--- config.mk ---
export PLATFORM = asap7
export DESIGN_NAME = dsp_slice_param
export DESIGN_NICKNAME = d
export VERILOG_FILES = /design/src/rtl/dsp_slice_param.sv
export SDC_FILE = /design/constraint.sdc
export NUM_CORES = 2
export LEC_CHECK = 0
export CORE_MARGIN = 1.2
export CORE_UTILIZATION = 55
export CORNER = TC
export CTS_CLUSTER_DIAMETER = 8
export CTS_CLUSTER_SIZE = 30
export DETAILED_ROUTE_END_ITERATION = 16
export DONT_BUFFER_PORTS = 1
export GPL_TIMING_DRIVEN = 1
export PLACE_DENSITY = 0.77
export RECOVER_POWER = 50
export SLEW_MARGIN = 20
export SYNTH_ARGS = -nofsm -noshare
export SYNTH_HDL_FRONTEND = slang
export SYNTH_SLANG_ARGS = --single-unit
export TNS_END_PERCENT = 100
--- constraint.sdc ---
# times in ps, capacitances in fF
create_clock -name clk -period 3380 [get_ports clk]
set_input_delay 507 -clock clk [delete_from_list [all_inputs] [get_ports clk]]
set_output_delay 507 -clock clk [all_outputs]
set_load 0.5 [all_outputs]
--- src/rtl/dsp_slice_param.sv ---
// Two-channel pre-add/multiply slice with runtime coefficient banks and a shared
// cascadable accumulator. Three enabled pipeline stages from sample to result.
module dsp_slice_param #(
  parameter int AW_Y       = 19,
  parameter int AW_Z       = 18,
  parameter int AW_X       = 18,
  parameter int COEF_DEPTH = 8,
  parameter int RES_W      = 37,
  parameter int ACC_W      = 64,
  parameter int SAT_EN     = 1,
  localparam int CSEL_W    = (COEF_DEPTH > 1) ? $clog2(COEF_DEPTH) : 1
) (
  input  logic                     clk,
  input  logic                     clr_n,
  input  logic                     en,
  input  logic                     in_valid,
  input  logic signed [AW_Y-1:0]   ay,
  input  logic signed [AW_Y-1:0]   by,
  input  logic signed [AW_Z-1:0]   az,
  input  logic signed [AW_Z-1:0]   bz,
  input  logic signed [AW_X-1:0]   ax,
  input  logic signed [AW_X-1:0]   bx,
  input  logic                     sub_a,
  input  logic                     sub_b,
  input  logic                     coefmux_a,
  input  logic                     coefmux_b,
  input  logic [CSEL_W-1:0]        coefsel_a,
  input  logic [CSEL_W-1:0]        coefsel_b,
  input  logic [1:0]               func,
  input  logic                     accumulate,
  input  logic                     loadconst,
  input  logic                     negate,
  input  logic signed [ACC_W-1:0]  constant,
  input  logic signed [ACC_W-1:0]  chainin,
  input  logic                     coef_wr_en,
  input  logic                     coef_wr_ch,
  input  logic [CSEL_W-1:0]        coef_wr_addr,
  input  logic signed [AW_X-1:0]   coef_wr_data,
  output logic                     out_valid,
  output logic [RES_W-1:0]         resulta,
  output logic [RES_W-1:0]         resultb,
  output logic [ACC_W-1:0]         chainout,
  output logic                     overflow
);

  localparam int PRE_W = AW_Y + 1;
  localparam int PW    = PRE_W + AW_X;
  localparam int SW    = ACC_W + 1;
  localparam int NW    = ACC_W + 2;

  localparam logic [RES_W-1:0] RES_MAX = {1'b0, {(RES_W-1){1'b1}}};
  localparam logic [RES_W-1:0] RES_MIN = {1'b1, {(RES_W-1){1'b0}}};
  localparam logic [ACC_W-1:0] ACC_MAX = {1'b0, {(ACC_W-1){1'b1}}};
  localparam logic [ACC_W-1:0] ACC_MIN = {1'b1, {(ACC_W-1){1'b0}}};

  logic signed [PW-1:0]    w_prod [2];
  logic [RES_W-1:0]        w_sat  [2];
  logic [1:0]              w_clamp;

  genvar gi;
  generate
    for (gi = 0; gi < 2; gi++) begin : g_ch
      logic signed [AW_Y-1:0]  w_y;
      logic signed [AW_Z-1:0]  w_z;
      logic signed [AW_X-1:0]  w_x;
      logic                    w_sub;
      logic                    w_cmux;
      logic [CSEL_W-1:0]       w_csel;
      logic signed [AW_X-1:0]  r_bank [COEF_DEPTH];
      logic signed [PRE_W-1:0] r_pre;
      logic signed [AW_X-1:0]  r_opnd;
      logic signed [PW-1:0]    r_prod;

      assign w_y    = (gi == 0) ? ay        : by;
      assign w_z    = (gi == 0) ? az        : bz;
      assign w_x    = (gi == 0) ? ax        : bx;
      assign w_sub  = (gi == 0) ? sub_a     : sub_b;
      assign w_cmux = (gi == 0) ? coefmux_a : coefmux_b;
      assign w_csel = (gi == 0) ? coefsel_a : coefsel_b;

      // Bank writes ignore en so coefficients can be reloaded while the pipe is stalled.
      always_ff @(posedge clk) begin
        if (!clr_n) begin
          for (int k = 0; k < COEF_DEPTH; k++) r_bank[k] <= '0;
        end else if (coef_wr_en && (coef_wr_ch == 1'(gi))) begin
          r_bank[coef_wr_addr] <= coef_wr_data;
        end
      end

      always_ff @(posedge clk) begin
        if (!clr_n) begin
          r_pre  <= '0;
          r_opnd <= '0;
          r_prod <= '0;
        end else if (en) begin
          r_pre  <= w_sub ? (PRE_W'(w_y) - PRE_W'(w_z)) : (PRE_W'(w_y) + PRE_W'(w_z));
          r_opnd <= w_cmux ? r_bank[w_csel] : w_x;
          r_prod <= PW'(r_pre) * PW'(r_opnd);
        end
      end

      assign w_prod[gi] = r_prod;

      if (RES_W >= PW) begin : g_nosat
        assign w_sat[gi]   = RES_W'(r_prod);
        assign w_clamp[gi] = 1'b0;
      end else begin : g_sat
        logic [PW-RES_W:0] w_top;
        assign w_top       = r_prod[PW-1:RES_W-1];
        assign w_clamp[gi] = !((&w_top) || !(|w_top));
        assign w_sat[gi]   = w_clamp[gi] ? (r_prod[PW-1] ? RES_MIN : RES_MAX)
                                         : r_prod[RES_W-1:0];
      end
    end
  endgenerate

  // Per-sample controls ride alongside the datapath through S1 and S2.
  logic                    r1_valid, r2_valid;
  logic [1:0]              r1_func, r2_func;
  logic                    r1_acc, r2_acc, r1_lc, r2_lc, r1_neg, r2_neg;
  logic signed [ACC_W-1:0] r1_const, r2_const, r1_chain, r2_chain;

  always_ff @(posedge clk) begin
    if (!clr_n) begin
      r1_valid <= 1'b0; r2_valid <= 1'b0;
      r1_func  <= '0;   r2_func  <= '0;
      r1_acc   <= 1'b0; r2_acc   <= 1'b0;
      r1_lc    <= 1'b0; r2_lc    <= 1'b0;
      r1_neg   <= 1'b0; r2_neg   <= 1'b0;
      r1_const <= '0;   r2_const <= '0;
      r1_chain <= '0;   r2_chain <= '0;
    end else if (en) begin
      r1_valid <= in_valid;   r2_valid <= r1_valid;
      r1_func  <= func;       r2_func  <= r1_func;
      r1_acc   <= accumulate; r2_acc   <= r1_acc;
      r1_lc    <= loadconst;  r2_lc    <= r1_lc;
      r1_neg   <= negate;     r2_neg   <= r1_neg;
      r1_const <= constant;   r2_const <= r1_const;
      r1_chain <= chainin;    r2_chain <= r1_chain;
    end
  end

  logic signed [ACC_W-1:0]      r_acc;
  logic [RES_W-1:0]             r_resa, r_resb;
  logic                         r_ovf, r_out_valid;
  logic signed [SW-1:0]         w_s;
  logic signed [ACC_W-1:0]      w_fb;
  logic signed [NW-1:0]         w_sum;
  logic                         w_acc_ovf;
  logic [ACC_W-1:0]             w_acc_fin;
  logic signed [ACC_W-RES_W-1:0] w_hi;
  logic                         w_keep_ovf;

  always_comb begin
    w_s = SW'(w_prod[0]) + SW'(w_prod[1]);
    case (r2_func)
      2'b10:   w_s = SW'(w_prod[0]) + SW'(w_prod[1]) + SW'(r2_chain);
      2'b11:   w_s = SW'(w_prod[0]) - SW'(w_prod[1]);
      default: w_s = SW'(w_prod[0]) + SW'(w_prod[1]);
    endcase
  end

  assign w_fb      = r2_lc ? r2_const : (r2_acc ? r_acc : '0);
  assign w_sum     = NW'(w_fb) + (r2_neg ? -NW'(w_s) : NW'(w_s));
  // Result fits ACC_W only if the three top bits agree.
  assign w_acc_ovf = !((&w_sum[NW-1:ACC_W-1]) || !(|w_sum[NW-1:ACC_W-1]));
  assign w_acc_fin = (w_acc_ovf && (SAT_EN != 0)) ? (w_sum[NW-1] ? ACC_MIN : ACC_MAX)
                                                  : w_sum[ACC_W-1:0];
  assign w_hi       = w_acc_fin[ACC_W-1:RES_W];
  assign w_keep_ovf = r_ovf && (r2_acc || r2_lc);

  always_ff @(posedge clk) begin
    if (!clr_n) begin
      r_out_valid <= 1'b0;
      r_acc       <= '0;
      r_resa      <= '0;
      r_resb      <= '0;
      r_ovf       <= 1'b0;
    end else if (en) begin
      r_out_valid <= r2_valid;
      if (r2_valid) begin
        if (r2_func == 2'b00) begin
          r_resa <= w_sat[0];
          r_resb <= w_sat[1];
          r_ovf  <= (|w_clamp) || w_keep_ovf;
        end else begin
          r_acc  <= w_acc_fin;
          r_resa <= w_acc_fin[RES_W-1:0];
          r_resb <= RES_W'(w_hi);
          r_ovf  <= w_acc_ovf || w_keep_ovf;
        end
      end
    end
  end

  assign out_valid = r_out_valid;
  assign resulta   = r_resa;
  assign resultb   = r_resb;
  assign chainout  = r_acc;
  assign overflow  = r_ovf;

endmodule

# Word-level counts from Yosys, hierarchy flattened
# Memory sizes are Yosys's and may differ from the RTL's.
# Index checks and enable logic that the tools add are counted.
dict set report word_totals {
  memories 2
  output_inout_bits 140
  elab_cells 99
  reg_bits 560
  mem_bits_rw 288
}
dict set report op_classes {
  n_reduce_logical 27
  add_sub_neg 9
  multipliers 2
  n_bitwise 2
  n_eq_ne 2
  n_mux 30
}
# name depth width rd rd_ports_with_merged_regs write_ports line
set memory_table {}
lappend memory_table {{g_ch[0].r_bank} 8 18 1 0 8 69} ;# logic signed [AW_X-1:0] r_bank [COEF_DEPTH];
lappend memory_table {{g_ch[1].r_bank} 8 18 1 0 8 69}
# operator count
set ops {}
lappend ops {{2-to-1 mux 64 bit} 4}
lappend ops {{2-to-1 mux 37 bit} 6}
lappend ops {{case mux 65 bit (2 select lines)} 1}
lappend ops {{multiplier 20 x 18 -> 38 bit} 2}
lappend ops {{2-to-1 mux 18 bit} 4}
lappend ops {{adder 64 x 66 -> 66 bit} 1}
lappend ops {{2-to-1 mux 66 bit} 1}
lappend ops {{negation 65 -> 66 bit} 1}
lappend ops {{adder 39 x 64 -> 65 bit} 1}
lappend ops {{adder 19 x 18 -> 20 bit} 2}
lappend ops {{2-to-1 mux 20 bit} 2}
lappend ops {{subtractor 19 x 18 -> 20 bit} 2}
lappend ops {{adder 38 x 38 -> 39 bit} 1}
lappend ops {{subtractor 38 x 38 -> 39 bit} 1}
lappend ops {{OR reduction 18 bit} 2}
lappend ops {{2-to-1 mux 1 bit} 10}
lappend ops {{logical NOT 1 bit} 6}
lappend ops {{logical OR 1 bit} 6}
lappend ops {{2-to-1 mux 3 bit} 2}
lappend ops {{AND reduction 2 bit} 3}
lappend ops {{AND reduction 3 bit} 2}
lappend ops {{OR reduction 2 bit} 3}
lappend ops {{equality test 2 bit, second input constant} 2}
lappend ops {{logical AND 1 bit} 3}
lappend ops {{other kinds (3)} 4}

# Logic depth before layout (Yosys ltp)
dict set report depth {
  word_depth 12
  mapped_depth 49
  ltp_nobuf 46
}

# Least setup slack after synthesis
# OpenSTA, ideal clock, no wires.
dict set report synth_path {
  kind {flip-flop to flip-flop}
  start {register g_ch[0].r_prod[0]}
  end {register r_acc[14] (netlist: chainout[14])}
  t_arrival_ps 1468.5
  path_stages_with_launch 42
  required_time_ps 3362.0
  slack_ps 1893.5
  setup_ps 18.0
  cell_sequence {DFFHQNx1 > BUFx2 > OR2x2 > FAx1 > FAx1 > FAx1 > OR2x2 > OA211x2 > AOI21x1 > NAND2x1 > AO21x1 > AOI211x1 > AND3x1 > OA211x2 > AND3x1 > AND3x1 > AND2x2 > AND4x1 > [6 not listed] > OA21x2 > AOI211x1 > OA211x2 > OA211x2 > OR3x1 > AND2x2 > OA31x2 > MAJx2 > MAJx2 > FAx1 > XNOR2x2 > XNOR2x2 > XOR2x2 > AND2x4 > BUFx6f > BUFx6f > OA21x2 > OA21x2}
}
dict set report synth_via {
  elab_chain_len 10
  elab_cells_between_ends 13
  cone_classes {5 x add/sub; 4 x mux; 4 x reduce/logical}
}
# item line
set synth_rtl {}
lappend synth_rtl {{start: declaration} 72} ;# logic signed [PW-1:0] r_prod;
lappend synth_rtl {{start signal: assignment} 98} ;# r_prod <= PW'(r_pre) * PW'(r_opnd);
lappend synth_rtl {{adder 38 x 38 -> 39 bit} {157, 159}}
lappend synth_rtl {{adder 39 x 64 -> 65 bit} 157} ;# 2'b10: w_s = SW'(w_prod[0]) + SW'(w_prod[1]) + SW'(r2_chain);
lappend synth_rtl {{case mux 65 bit (2 select lines) (*)} 156} ;# case (r2_func)
lappend synth_rtl {{negation 65 -> 66 bit} 164} ;# assign w_sum = NW'(w_fb) + (r2_neg ? -NW'(w_s) : NW'(w_s));
lappend synth_rtl {{2-to-1 mux 66 bit (*)} 164}
lappend synth_rtl {{adder 64 x 66 -> 66 bit (*)} 164}
lappend synth_rtl {{OR reduction 3 bit} 166} ;# assign w_acc_ovf = !((&w_sum[NW-1:ACC_W-1]) || !(|w_sum[NW-1:ACC_W-1]));
lappend synth_rtl {{logical NOT 1 bit} 166}
lappend synth_rtl {{logical OR 1 bit} 166}
lappend synth_rtl {{2-to-1 mux 64 bit (*)} 167} ;# assign w_acc_fin = (w_acc_ovf && (SAT_EN != 0)) ? (w_sum[NW-1] ? ACC_MIN : ACC_MAX)
lappend synth_rtl {{end signal: assignment} 187} ;# r_acc <= w_acc_fin;
lappend synth_rtl {{end: declaration} 143} ;# logic signed [ACC_W-1:0] r_acc;
# Mark *: on every way between the ends. The rest lies on a longest branch, timed or not.
# A chain may end at the register's enable or synchronous reset.

# Worst setup path after layout
dict set report layout_path {
  start {register g_ch[0].r_prod[0]}
  end {register r_acc[23] (netlist: chainout[23])}
}
# Same word-level chain as after synthesis.

==> results.env <==
RUN_STATUS='complete, but fails checks'
VIOLATED_CHECKS='slew limit'
PEAKVDDDROP_uV=1140
DETAILEDROUTE.FIRSTPASSITERATIONCOUNT=8
LAYOUT.NETS=11200
TIMING.CRITICAL_PATH.FROM_TYPE='flop'
CTS-BUFFERS-INSERTED=74
AREA_GROWTH_PCT=1.52
AVERAGE_INSTANCE_AREA_AFTER_SYNTHESIS_UM2=0.116
YS_TYPES=49
POWER.SHARE.SEQUENTIAL_PCT=17.0
VIAS_PER_CELL=8.48
MULTIINPUTGATEAREA_UM2=870
SEQ_AREA_FRAC_SYNTH_PCT=19.8
POST-ROUTE-MIN-PERIOD_PS=1798
FIN_SETUP_TNS_PS=0
FLOP2FLOP_SETUP_SLACK_PS=1582
ROUTE.LAYER.M2.WL_UM=9430
TIMING_WORST_SLEW_PIN_VALUE_PS=553
CRITICAL_PATH.REG2REG.STARTPOINT='g_ch[0].r_prod[0]$_SDFFE_PN0P_'
HOLD_PATH_CLASS='flop to flop'
YS.FLOP_TYPE='DFFHQNx1_ASAP7_75t_R'
GRT_PASS1_VIAS=82100
WL_M4_UM=5080
PLACEMENT.CELL_AREA_UM2=1220
CP_COMMON_CELL='OA21x2_ASAP7_75t_R'
CTS_ROOT_BUF='BUFx16f_ASAP7_75t_R'
FLOORPLAN.DIE_AREA_UM2=2510
ASYNCSETRESETFLOPFRACSYNTH_PCT=0
SYN-INSTANCE-COUNT=10800
CLKTRANSATPATHREGS_PS=16
DRT-WIRELENGTH-PER-CELL_UM=3.00
TIMING.CRITICAL_PATH.SLOWEST_STAGE_CELL='FAx1_ASAP7_75t_R'
FP.COREAREA_UM2=2260
CTS_NUM_SINKS=848
FINISH.INSTANCE_AREA_UM2=1270
ITERATION_0_DRC_COUNT_OF_THE_DETAILED_ROUTER=2687
TIMING_MAX_TRANSITION_VIOLATIONS_FINAL=583
POST_ROUTE_CELLS_DRIVE_ABOVE_1_SHARE_PCT=30.0
ROUTE.FINAL.WIRE_LENGTH_UM=32200
CRIT_CELLS=40
POST-LAYOUT-TOTAL-POWER_mW=2.22
CRITPATHMAXSTAGEDELAY_PS=100
WORST_PATH_DOMINANT_CELL_FAMILY='simple AND/OR/NAND/NOR gates'
REGISTER_AREA_UM2=247
GRT_START_MAX_NET_PINS=202
MAX_FREQ_MHz=556
GRT_FIRST_PASS_WIRELENGTH_UM=47500
FINCLKSKEW_PS=19.5
DPL.CELL_COUNT=10600
WORSTSETUPSTARTPOINT='g_ch[0].r_prod[0]$_SDFFE_PN0P_'
WORST_SETUP_PATH_END_KIND='flop'
REPORT.FINAL.SETUP_VIOL=0
INSTANCES_NO_FILL=10700
TIMING.FINAL.CRIT_SHARE_PCT=53.2
ANTENNA_CELLS_INSERTED=0
GRT_SETUP_UNREPAIRED='no'
CRITICAL_PATH.N_BUFFERS_INVERTERS=5
ANTENNA_LEFT=0
CRITPATHARRIVALTIME_PS=1880
GLOBALROUTEOVERFLOWTOTAL=0
SYNTHESIZED_AREA_UM2=1250
POWER_FRAC_CLOCK_PCT=18.1
CTS.HTREE.LEVELS=3
CTS_POST_SETUP_BUFFERS_INSERTED=0
NUMBER_OF_BUFFERS_BETWEEN_CLOCK_ROOT_AND_THE_DEEPEST_SINK=3
FINALHOLDVIOLATIONS=0
FLOORPLAN.IO_PINS=420
YS_SEQ_ELEMENTS=848
TRITONCTS_CLOCK_TREE='built'
CLOCK_INSERTION_DELAY_AT_THE_LATER_PIN_OF_THE_SKEW_REPORT_PS=110
POST_CTS_HOLD_BUFFER_COUNT=0
GLOBALPLACE.CONGESTION=0.672
FP.DIEW_UM=50.1
DRCVIOLATIONCOUNT=0
YOSYSWARNINGS=1
MIN_PATH_CELLS=2
CRIT_END='chainout[23]$_SDFFE_PN0P_'
SYNTH_COMMON_CELLS='INVx1_ASAP7_75t_R, DFFHQNx1_ASAP7_75t_R, NOR2x1_ASAP7_75t_R, NAND2x1_ASAP7_75t_R, FAx1_ASAP7_75t_R'
POWER_SWITCHING_SHARE_PCT=45.0
SYN_NETS=11700
TIMING.CRITICAL_PATH.FANOUT_MAX=64
POWER.LEAKAGE_nW=1100
REQUIRED_PS=3461
YOSYS-TOP-CELLS-AREA='DFFHQNx1_ASAP7_75t_R, FAx1_ASAP7_75t_R, XNOR2x2_ASAP7_75t_R, INVx1_ASAP7_75t_R, OA211x2_ASAP7_75t_R'
MAX_SLEW_MARGIN_PCT=-72.9
POWER.SWITCHING_mW=1.00
TOTAL_GRT_USAGE_PCT=15.0
CRIT-REG2REG-CAPTURE='chainout[23]$_SDFFE_PN0P_'
POWER.SHARE.COMBINATIONAL_PCT=65.0
INTERNAL_POWER_mW=1.22
RR_WORST_DEPTH=40
ROUTE.TOP_LAYER_USED='M7'
SYNTH.MOST_COMMON_CELL='INVx1_ASAP7_75t_R'
M3_WIRELENGTH_UM=15900
MAXCAPVIOLATIONS=0
NFILLCELLS=11000
SYNTH_LARGEST_AREA_CELL='DFFHQNx1_ASAP7_75t_R'
DETAILEDPLACEMENTHPWL_UM=25400
PWR_DENSITY_CELL_nW_PER_UM2=1750
DIE_H_UM=50.1
POST_CTS_RESIZED=0
PLACE.PORT_BUFFERS=0
INITIAL_CORE_UTIL_PCT=55.3
VIA_COUNT=91000
YOSYS.AREA.TOP_TYPE_SHARE_PCT=19.8
SETUP.WORST_PATH.CLASS='flop to flop'
PLACEMENTROWS=176
## registers in the layout, summed over array words and instances, names as in the netlist
signal and count:
r2_acc 1, resultb 37, chainout 64, out_valid 1, r2_const 64, r1_lc 1
r2_func 2, r1_valid 1, g_ch.r_prod 76, r1_const 64, resulta 37, r1_func 2
overflow 1, r2_lc 1, g_ch.r_pre 40, g_ch.r_opnd 36, r1_neg 1, r2_valid 1
g_ch.r_bank 288, r1_chain 64, r1_acc 1, r2_neg 1, r2_chain 64
## cell usage in the layout (no fill, tap or decap), types with 32 or more instances in the layout
master	Yosys	final
AND2x2_ASAP7_75t_R	380	380
AND3x1_ASAP7_75t_R	478	478
AND4x1_ASAP7_75t_R	99	99
AND5x1_ASAP7_75t_R	41	41
AO211x2_ASAP7_75t_R	32	32
AO21x1_ASAP7_75t_R	599	597
AO221x1_ASAP7_75t_R	49	49
AO31x2_ASAP7_75t_R	38	38
AO32x1_ASAP7_75t_R	42	42
AOI211x1_ASAP7_75t_R	45	45
AOI21x1_ASAP7_75t_R	115	115
BUFx24_ASAP7_75t_R	0	68
BUFx3_ASAP7_75t_R	26	76
DFFHQNx1_ASAP7_75t_R	848	845
FAx1_ASAP7_75t_R	680	680
INVx1_ASAP7_75t_R	1833	1832
MAJx2_ASAP7_75t_R	271	271
NAND2x1_ASAP7_75t_R	833	833
NOR2x1_ASAP7_75t_R	844	844
NOR3x1_ASAP7_75t_R	33	33
OA211x2_ASAP7_75t_R	673	673
OA21x2_ASAP7_75t_R	331	331
OA22x2_ASAP7_75t_R	58	58
OAI21x1_ASAP7_75t_R	137	137
OAI22x1_ASAP7_75t_R	61	61
OR2x2_ASAP7_75t_R	230	230
OR3x1_ASAP7_75t_R	254	254
OR4x1_ASAP7_75t_R	88	88
XNOR2x2_ASAP7_75t_R	523	523
XOR2x2_ASAP7_75t_R	259	259
## area by class of cell
| type | instances | area share (%) |
|---|---|---|
| tap | 441 | 1.01 |
| multi-input combinational | 7368 | 68.5 |
| sequential | 848 | 19.5 |
| clock inverter | 55 | 1.34 |
| clock buffer | 81 | 2.57 |
| inverter | 1833 | 6.32 |
| timing repair buffer | 102 | 0.824 |
## metal layers
layer	track usage (%)	vias to the layer above
M7	0.0551	-
M6	0.0857	15
M5	4.96	35
M4	6.56	808
M3	30.9	7377
M2	30.8	50200
M1	-	32600
## through the flow
step	hold WS [ps]	worst slack, ps	utilization, %
2_1_floorplan	62.9	1894	-
3_3_place_gp	69.9	1524	53.9
3_5_place_dp	68.9	1504	54.0
4_1_cts	71.3	1500	56.2
5_1_grt	73.3	1556	56.1
6_report	71.9	1582	56.1
## power groups by stage
stage | clock network [mW] | registers (mW) | logic [mW]
3_5_place_dp | 0 | 0.388 | 1.42
3_3_place_gp | 0 | 0.386 | 1.41
5_1_grt | 0.412 | 0.379 | 1.49
4_1_cts | 0.401 | 0.378 | 1.43
6_report | 0.401 | 0.378 | 1.44
2_1_floorplan | 0 | 0.354 | 1.32
## cells by family (layout without fill, tap and decap cells)
| logic type | count (synthesis) | in the layout | synth area share [%] |
|---|---|---|---|
| AO/OA/AOI/OAI | 2295 | 2295 | 21.4 |
| XOR/XNOR | 785 | 785 | 10.1 |
| adder cells (fa/ha/maj) | 951 | 951 | 13.9 |
| buffers and inverters | 2555 | 2071 | 10.7 |
| flip-flops | 848 | 848 | 19.8 |
| AND/OR/NAND/NOR | 3337 | 3337 | 24.1 |
## worst register-to-register path, delay by kind of cell (launching register included)
family	cells	stage delay [ps]
buffers and inverters	5	311
AO/OA/AOI/OAI	11	388
adder cells (fa/ha/maj)	5	224
flip-flops	1	77
AND/OR/NAND/NOR	14	541
XOR/XNOR	5	240
## how the worst min path moves through the flow
stage / start / endpoint / slack [ps]
after floorplan: resulta[36]$_SDFFE_PN0P_ / resulta[36]$_SDFFE_PN0P_ / 63
after global placement: chainout[59]$_SDFFE_PN0P_ / chainout[59]$_SDFFE_PN0P_ / 70
after detailed placement: chainout[59]$_SDFFE_PN0P_ / chainout[59]$_SDFFE_PN0P_ / 69
after CTS: resultb[33]$_SDFFE_PN0P_ / resultb[33]$_SDFFE_PN0P_ / 71
after global routing: resultb[30]$_SDFFE_PN0P_ / resultb[30]$_SDFFE_PN0P_ / 73
final: resultb[33]$_SDFFE_PN0P_ / resultb[33]$_SDFFE_PN0P_ / 72
(Power assumes the default switching activity.)
